==> src/rtl/uart_rx_os.sv <==
// uart_rx_os: oversampling UART receiver with majority vote, parity, framing/overrun detection and valid/ready output
module uart_rx_os #(
  parameter int DATA_WIDTH = 8,
  parameter int OVERSAMPLE = 16,
  parameter int DIV_W = 16
) (
  input  logic                  clk,
  input  logic                  rst,
  input  logic                  rx_in,
  input  logic [DIV_W-1:0]      baud_div,
  input  logic                  parity_en,
  input  logic                  parity_odd,
  input  logic                  parity_per_byte,
  input  logic                  two_stop,
  output logic [DATA_WIDTH-1:0] data,
  output logic                  valid,
  input  logic                  ready,
  output logic                  parity_err,
  output logic                  frame_err,
  output logic                  overrun,
  output logic                  busy
);
  localparam int TW = $clog2(OVERSAMPLE);
  localparam int BW = $clog2(DATA_WIDTH + 1);
  localparam logic [TW-1:0] T_S0 = TW'(OVERSAMPLE / 2 - 1);
  localparam logic [TW-1:0] T_S1 = TW'(OVERSAMPLE / 2);
  localparam logic [TW-1:0] T_RES = TW'(OVERSAMPLE / 2 + 1);
  localparam logic [TW-1:0] T_END = TW'(OVERSAMPLE - 1);
  localparam logic [BW-1:0] BC_MAX = BW'(DATA_WIDTH);
  typedef enum logic [2:0] {IDLE, START, DATA, PARITY, STOP} state_t;
  state_t state, state_n;
  logic s1, rx_s, prev;
  logic [DIV_W-1:0] divc, div_cap;
  logic [TW-1:0] tcnt;
  logic [1:0] smp;
  logic [BW-1:0] bc, bc_inc;
  logic [DATA_WIDTH-1:0] sh;
  logic par, perr_acc, ferr_acc, stop2;
  logic pen, podd, pbyte, tstop;
  logic start_det, tick, res, bend, bit_v, deliver;
  assign start_det = state == IDLE && prev && !rx_s;
  assign tick = state != IDLE && divc == div_cap;
  assign res = tick && tcnt == T_RES;
  assign bend = tick && tcnt == T_END;
  // the third vote is the live sample on the resolving tick
  assign bit_v = (smp[0] & smp[1]) | (smp[0] & rx_s) | (smp[1] & rx_s);
  assign deliver = state == STOP && res && (!tstop || stop2);
  assign bc_inc = bc + 1'b1;
  assign busy = state != IDLE;
  // two-flop synchroniser plus previous-sample register for edge detection; idle level is 1
  always_ff @(posedge clk or posedge rst)
    if (rst) begin
      s1 <= 1'b1;
      rx_s <= 1'b1;
      prev <= 1'b1;
    end else begin
      s1 <= rx_in;
      rx_s <= s1;
      prev <= rx_s;
    end
  // state register
  always_ff @(posedge clk or posedge rst)
    if (rst) state <= IDLE;
    else state <= state_n;
  // frame sequencing: glitch reject in START, byte/word parity slots, early exit at final stop resolution
  always_comb begin
    state_n = state;
    case (state)
      IDLE:    state_n = start_det ? START : IDLE;
      START:   state_n = (res && bit_v) ? IDLE : bend ? DATA : START;
      DATA:    state_n = !bend ? DATA :
                         (pen && pbyte && bc_inc[2:0] == 3'd0) ? PARITY :
                         bc_inc == BC_MAX ? (pen ? PARITY : STOP) : DATA;
      PARITY:  state_n = !bend ? PARITY : bc < BC_MAX ? DATA : STOP;
      STOP:    state_n = deliver ? IDLE : STOP;
      default: state_n = IDLE;
    endcase
  end
  // baud/oversample timing, config capture, sampling, shift register and error accumulators
  always_ff @(posedge clk or posedge rst)
    if (rst) begin
      divc <= '0;
      tcnt <= '0;
      div_cap <= '0;
      pen <= 1'b0;
      podd <= 1'b0;
      pbyte <= 1'b0;
      tstop <= 1'b0;
      smp <= '0;
      bc <= '0;
      sh <= '0;
      par <= 1'b0;
      perr_acc <= 1'b0;
      ferr_acc <= 1'b0;
      stop2 <= 1'b0;
    end else if (start_det) begin
      divc <= '0;
      tcnt <= '0;
      div_cap <= baud_div;
      pen <= parity_en;
      podd <= parity_odd;
      pbyte <= parity_per_byte;
      tstop <= two_stop;
      bc <= '0;
      par <= 1'b0;
      perr_acc <= 1'b0;
      ferr_acc <= 1'b0;
      stop2 <= 1'b0;
    end else if (state != IDLE) begin
      divc <= tick ? '0 : divc + 1'b1;
      if (tick) tcnt <= tcnt == T_END ? '0 : tcnt + 1'b1;
      if (tick && tcnt == T_S0) smp[0] <= rx_s;
      if (tick && tcnt == T_S1) smp[1] <= rx_s;
      if (res && state == DATA) begin
        sh <= {bit_v, sh[DATA_WIDTH-1:1]};
        par <= par ^ bit_v;
      end
      if (res && state == PARITY) begin
        perr_acc <= perr_acc | (bit_v ^ par ^ podd);
        par <= 1'b0;
      end
      if (res && state == STOP && !bit_v) ferr_acc <= 1'b1;
      if (bend && state == DATA) bc <= bc_inc;
      if (bend && state == STOP) stop2 <= 1'b1;
    end
  // output holding register: load when free or consumed same cycle, else drop and flag overrun
  always_ff @(posedge clk or posedge rst)
    if (rst) begin
      data <= '0;
      valid <= 1'b0;
      parity_err <= 1'b0;
      frame_err <= 1'b0;
      overrun <= 1'b0;
    end else if (deliver && (!valid || ready)) begin
      data <= sh;
      parity_err <= perr_acc;
      frame_err <= ferr_acc | !bit_v;
      valid <= 1'b1;
    end else if (deliver) begin
      overrun <= 1'b1;
    end else if (valid && ready) begin
      valid <= 1'b0;
      parity_err <= 1'b0;
      frame_err <= 1'b0;
      overrun <= 1'b0;
    end
endmodule

==> config.mk <==
export PLATFORM = asap7
export DESIGN_NAME = uart_rx_os
export DESIGN_NICKNAME = d
export VERILOG_FILES = /design/src/rtl/uart_rx_os.sv
export SDC_FILE = /design/constraint.sdc
export NUM_CORES = 1
export LEC_CHECK = 0
export ABC_CLOCK_PERIOD_IN_PS = 705
export BUFFER_PORTS_ARGS = -buffer_cell BUFx3_ASAP7_75t_R
export CORE_ASPECT_RATIO = 1.1
export CORE_MARGIN = 1.2
export CORE_UTILIZATION = 40
export CORNER = WC
export CTS_BUF_LIST = BUFx8_ASAP7_75t_R
export CTS_CLUSTER_SIZE = 24
export DETAILED_ROUTE_END_ITERATION = 10
export SLEW_MARGIN = 0
export SYNTH_ARGS = -nofsm -noshare
export SYNTH_HDL_FRONTEND = slang
export SYNTH_SLANG_ARGS = --single-unit
==> constraint.sdc <==
# times in ps, capacitances in fF
create_clock -name clk -period 705 [get_ports clk]
set_input_delay 70.5 -clock clk [delete_from_list [all_inputs] [get_ports clk]]
set_output_delay 70.5 -clock clk [all_outputs]
set_load 2 [all_outputs]
==> key figures, run 1 <==
Cells and area
  – Final nets: 516
  – Share of cells above drive strength 1: 30.7%
  – Area delta synth->final: 18.5%
  – Fin util: 49.0%
  – Antenna cells: 0
  – Fill cell count: 720

GRT
  – Largest net degree at the start of global routing: 43
  – Wire length of the first global-routing pass: 1610 um
  – Vias in the first global route: 3432
  – Total global routing track utilization: 6.07%
  – Gr ovfl total: 0

Clocking
  – H-tree levels: 3
  – Clk sink count: 76
  – CTS Buf Count: 9
  – CTS max path bufs: 2
  – TritonCTS clock tree: built
  – Reg clk slew, reported paths: 23 ps
  – Clock Tree Root: BUFx8
  – Worst-Skew Late Latency: 78 ps

Timing
  – FMAX: 1810 MHz
  – RSZ-0062 raised after global routing: no
  – Slew @ Worst Pin: 210 ps
  – Period utilization: 78.4%
  – Final setup violation count: 0
  – Final setup TNS: 0 ps
  – Clock Skew: 5.30 ps
  – Minimum clock period after layout: 552 ps
  – Rel. slew slack: 34.5%
  – Slew Limit Fails: 0
  – Hold Violations, Final: 0

Place
  – Detailed Place HPWL: 730 um
  – Port Buffers: 36
  – Placer Congestion: 0.575

Pwr
  – Combinational share of power: 24.7%
  – Lkg Pwr: 682 nW
  – Sw frac: 30.2%
  – Power density cells: 3460 nW/um2
  – Worst ir drop on vdd: 1760 uV
  – Register share of total power: 43.2%
  – Clock power frac: 32.1%
  – P_int: 0.000162 W
  – Sw Pwr: 0.0000703 W

Yosys
  – Synth area leaders: DFFASRHQNx1 (51%), OA21x2 (7.9%), NAND2x1 (7.4%)
  – Synth cell types: 31
  – Mapped cell area: 56.8 um2
  – Seq/Total Area, Yosys: 50.8%
  – Yosys Warn Count: 1
  – Most common cell in the netlist: DFFASRHQNx1
  – Synth Area per Inst: 0.150 um2
  – Synthesis-stage register bit count: 76
  – Area leader, netlist: DFFASRHQNx1
  – Predominant post-synthesis flop cell: DFFASRHQNx1
  – Post-synth top area share: 50.8%
  – Mapped Cells: 379
  – Synth async-reset ratio: 100%
  – Commonest cells post-synth: DFFASRHQNx1 (76), INVx1 (48), NAND2x1 (48)

Run status
  – Status: finished clean

Floorplanning
  – Starting density of the core: 41.4%
  – Core area: 137 um2
  – Row count: 45
  – Die height: 14.9 um
  – Die area: 205 um2
  – Die width: 13.8 um
  – Boundary Pins: 37

Worst setup path
  – Critical Path Fanout Max: 17
  – Setup crit start kind: register
  – Critical path class: register to register
  – CP arrival: 601 ps
  – CP endpoint kind: register
  – Worst path required time: 753 ps

Drt
  – Routed via count: 3611
  – Routed M3 length: 500 um
  – 1st-iter DRT viols: 87
  – Wl on M2: 373 um
  – First-pass iteration count of the detailed router: 4
  – DRC: 0
  – Antenna-violating nets left: 0
  – Final WL: 975 um
  – Via density per instance: 6.17
  – Wire per inst: 1.67 um
  – M4 Wirelength: 62 um

Worst hold path
  – Hold WC Path Type: input port to register

Run
  – MaxCap Viol Count: 0
==> stage by stage <==
stage | cell area, um2 | cells | setup WS [ps] | power (W) | hold WS, ps
floorplan | 60.0 | 454 | 165 | 0.000151 | 51.6
global placement | 65.1 | 570 | 161 | 0.000159 | 68.6
detailed placement | 65.1 | 570 | 157 | 0.000160 | 68.6
CTS | 67.2 | 585 | 155 | 0.000235 | 16.0
global route | 67.2 | 585 | 133 | 0.000242 | 14.4
finish | 67.2 | 585 | 153 | 0.000232 | 18.7
==> registers in the layout (all words and copies together) (netlist names), 2 cells and up <==
register	flops
tcnt	4
bc	4
data	8
div_cap	16
smp	2
divc	16
state	3
sh	8
==> timing repair <==
item | in CTS | in global routing
endpoints found under the setup margin | 0 | 0
hold endpoints to repair | 1 | 0
setup buffers | 0 | 0
hold buffers | 1 | 0
gates resized for setup | 0 | 0
==> cells by family after synthesis <==
| logic type | count (synthesis) | synth area share, % |
|---|---|---|
| other | 1 | 0.0771 |
| AND/OR/NAND/NOR | 135 | 22.4 |
| adder cells (fa/ha/maj) | 1 | 0.231 |
| buffers and inverters | 64 | 5.81 |
| XOR/XNOR | 24 | 6.78 |
| flip-flops | 76 | 50.8 |
| AO/OA/AOI/OAI | 78 | 14.0 |
==> worst max-delay path, cell delays in order (launching register included) <==
cell and delay [ps]:
DFFASRHQNx1 128, AND3x1 59, OR4x1 66, NOR3x1 59, AND3x1 141, OA21x2 66
==> cells in the final DEF (no fill, tap or decap), types with 2 or more instances in the layout <==
master / instances
AND2x2: 12
INVx3: 2
OR5x1: 2
XOR2x2: 13
BUFx2: 6
AND3x1: 30
OR3x1: 8
XNOR2x2: 11
TIEHIx1: 76
OA21x2: 44
AO32x1: 3
NAND2x1: 48
BUFx3: 37
OR2x2: 6
AO21x1: 18
BUFx8: 10
OR4x1: 4
OA211x2: 2
NOR2x1: 5
NOR3x1: 3
OR4x2: 2
OAI21x1: 4
AOI21x1: 5
INVx1: 47
DFFASRHQNx1: 76
AND4x1: 10
AND5x1: 2
==> final timing paths <==
kind                          start          to  slack [ps]  cells after the start
min in group asynchronous       rst  div_cap[7]          36                      2
max reg2reg                state[0]       sh[2]         153                      5
max                        state[0]       sh[2]         153                      5
min                           rx_in          s1          19                      2
max in group asynchronous       rst       sh[1]         507                      3
min reg2reg                      s1        rx_s          68                      1
==> metal layers <==
| metal | global-route usage (%) | vias to the layer above |
|---|---|---|
| M1 | - | 1401 |
| M2 | 12.8 | 2024 |
| M3 | 12.2 | 150 |
| M4 | 1.91 | 32 |
| M5 | 2.80 | 2 |
| M6 | 0 | 2 |
| M7 | 0 | - |
==> layout make-up <==
cell class	instances	area (um2)	share of cell area, %
Clock buffer	10	1.75	2.60
Sequential cell	76	28.8	42.8
Timing Repair Buffer	43	3.67	5.46
Multi-Input combinational cell	238	24.6	36.6
Clock inverter	4	0.321	0.477
Inverter	48	2.13	3.17
Tap cell	90	2.62	3.90
Tie cell	76	3.32	4.94
==> power groups by stage <==
| stage | Sequential [W] | Clock (W) | Combinational, W |
|---|---|---|---|
| after detailed placement | 0.000102 | 0 | 0.0000573 |
| after CTS | 0.000101 | 0.0000765 | 0.0000575 |
| after global placement | 0.000102 | 0 | 0.0000572 |
| final | 0.000101 | 0.0000747 | 0.0000573 |
| after floorplan | 0.0000996 | 0 | 0.0000514 |
| after global routing | 0.000102 | 0.0000804 | 0.0000601 |
No activity file was read; power rests on OpenSTA's default activity.
==> inputs of run 2 (changes only) <==
- ABC_CLOCK_PERIOD_IN_PS: 705 -> 540
- clock period: 705 -> 540 ps (I/O delays scaled with it)
==> key figures, run 2 (synthesis gave the netlist of run 1 again) <==
Clocking
  – Worst-Skew Late Latency: 78 ps
  – Reg clk slew, reported paths: 25 ps
  – H-tree levels: 3
  – Clk sink count: 76
  – CTS Buf Count: 9
  – TritonCTS clock tree: built
  – Clock Tree Root: BUFx8
  – CTS max path bufs: 2
  – Post-CTS setup buffers: 0

Timing
  – Hold Violations, Final: 0
  – RSZ-0062 raised after global routing: no
  – Final setup TNS: 0 ps
  – Slew Limit Fails: 0
  – Rel. slew slack: 28.6%
  – Period utilization: 97.1%
  – Final setup violation count: 0
  – Minimum clock period after layout: 524 ps
  – Clock Skew: 5.56 ps
  – Slew @ Worst Pin: 228 ps
  – FMAX: 1910 MHz

Cells and area
  – Finished Layout Cells: 595
  – Share of cells above drive strength 1: 32.1%
  – Fin util: 49.6%
  – Area delta synth->final: 19.9%
  – Sequential cell area: 28.8 um2
  – Final nets: 525
  – Multi-input gate area: 24.6 um2
  – Most frequent cells in the layout: DFFASRHQNx1 (76), TIEHIx1 (76), NAND2x1 (48)
  – Largest regs: div_cap: 16 flops, divc: 16 flops
  – Antenna cells: 0
  – Fill cell count: 725

Floorplanning
  – Boundary Pins: 37
  – Row count: 45
  – Starting density of the core: 41.4%
  – Die width: 13.8 um
  – Die area: 205 um2
  – Die height: 14.9 um
  – Core area: 137 um2

Worst setup path
  – Depth of the worst register-to-register path: 6
  – Critical path class: register to register
  – R2R Setup Slk: 16 ps
  – Setup crit start kind: register
  – Worst path required time: 588 ps
  – CP endpoint kind: register
  – CP arrival: 572 ps
  – Worst R2R End: divc[14]
  – Critical Path Fanout Max: 5
  – Reg2reg start: divc[2]

Drt
  – Via density per instance: 6.09
  – M4 Wirelength: 53 um
  – Wire per inst: 1.69 um
  – First-pass iteration count of the detailed router: 3
  – Final WL: 1010 um
  – Routed via count: 3625
  – Antenna-violating nets left: 0
  – Wl on M2: 392 um
  – DRC: 0
  – Routed M3 length: 522 um
  – 1st-iter DRT viols: 87

Worst hold path
  – Hold_sp: parity_en
  – Hold WC Path Type: input port to register
  – Worst Hold Path Cells: 2
  – Hold path endpoint: pen

Place
  – Placer Congestion: 0.548
  – Detailed Place HPWL: 741 um
  – Port Buffers: 36
  – Placed cell count: 578

Run status
  – Status: finished clean

Pwr
  – Lkg Pwr: 700 nW
  – Worst ir drop on vdd: 1760 uV
  – Power density cells: 4500 nW/um2

Run
  – MaxCap Viol Count: 0

GRT
  – Wire length of the first global-routing pass: 1670 um
  – Largest net degree at the start of global routing: 48
  – Gr ovfl total: 0
  – Vias in the first global route: 3522
  – Total global routing track utilization: 6.33%
run 2: changes by cell type in the layout (fill, tap and decap cells not counted), sizes merged:
cell,before,now
INV,52,54
BUF,53,61
run 2: cell type report:
cell class                      count  share of cell area (%)
Clock buffer                        9                    2.31
Clock inverter                      6                   0.729
Inverter                           48                    3.13
Multi-Input combinational cell    238                    36.2
Sequential cell                    76                    42.3
Tap cell                           90                    3.86
Tie cell                           76                    4.89
Timing Repair Buffer               52                    6.58
run 2: power breakdown:
part | internal (W) | total (W) | leakage, nW | switching, W
clock | 0.0000484 | 0.0000975 | 37.5 | 0.0000490
sequential | 0.000113 | 0.000129 | 160 | 0.0000158
combinational | 0.0000484 | 0.0000797 | 503 | 0.0000308
total | 0.000210 | 0.000306 | 700 | 0.0000956
run 2: timing repair:
item	CTS	global route
endpoints found under the setup margin	0	0
gates resized for setup	0	0
hold buffers	2	0
hold endpoints to repair	1	0
run 2: per-stage QoR:
step / area (um2) / setup WS [ps] / hold slack, ps / total power [W]
floorplan: 60.0 / 16.0 / 35.1 / 0.000197
global placement: 65.8 / 22.3 / 58.8 / 0.000210
detailed placement: 65.8 / 17.1 / 58.9 / 0.000211
CTS: 68.0 / 16.5 / 4.47 / 0.000309
global route: 68.0 / 0.600 / 2.00 / 0.000318
finish: 68.0 / 15.6 / 7.23 / 0.000306
run 2: layer usage:
| layer | vias up | part of all wire, % | GRT usage, % |
|---|---|---|---|
| M6 | 0 | 0 | 0 |
| M7 | - | 0 | 0 |
| M2 | 2066 | 39 | 13.3 |
| M3 | 106 | 52 | 12.9 |
| M1 | 1420 | - | - |
| M5 | 0 | 3.6 | 2.78 |
| M4 | 33 | 5.3 | 2.06 |
run 2: how the worst max path moves through the flow:
stage / startpoint / endpoint / slack (ps) / cells after the start
floorplan: rst / prev / 16 / 1
detailed placement: divc[1] / parity_err / 17 / 6
CTS: divc[1] / parity_err / 16 / 6
finish: divc[2] / divc[14] / 16 / 6
global route: divc[1] / parity_err / 0.6 / 6
global placement: divc[1] / parity_err / 22 / 6
run 2: critical path: stages (launching register included):
cell	delay (ps)
DFFASRHQNx1	115
OR4x2	92
OR5x1	93
OR4x1	81
NOR2x1	35
AND3x1	44
OA21x2	33
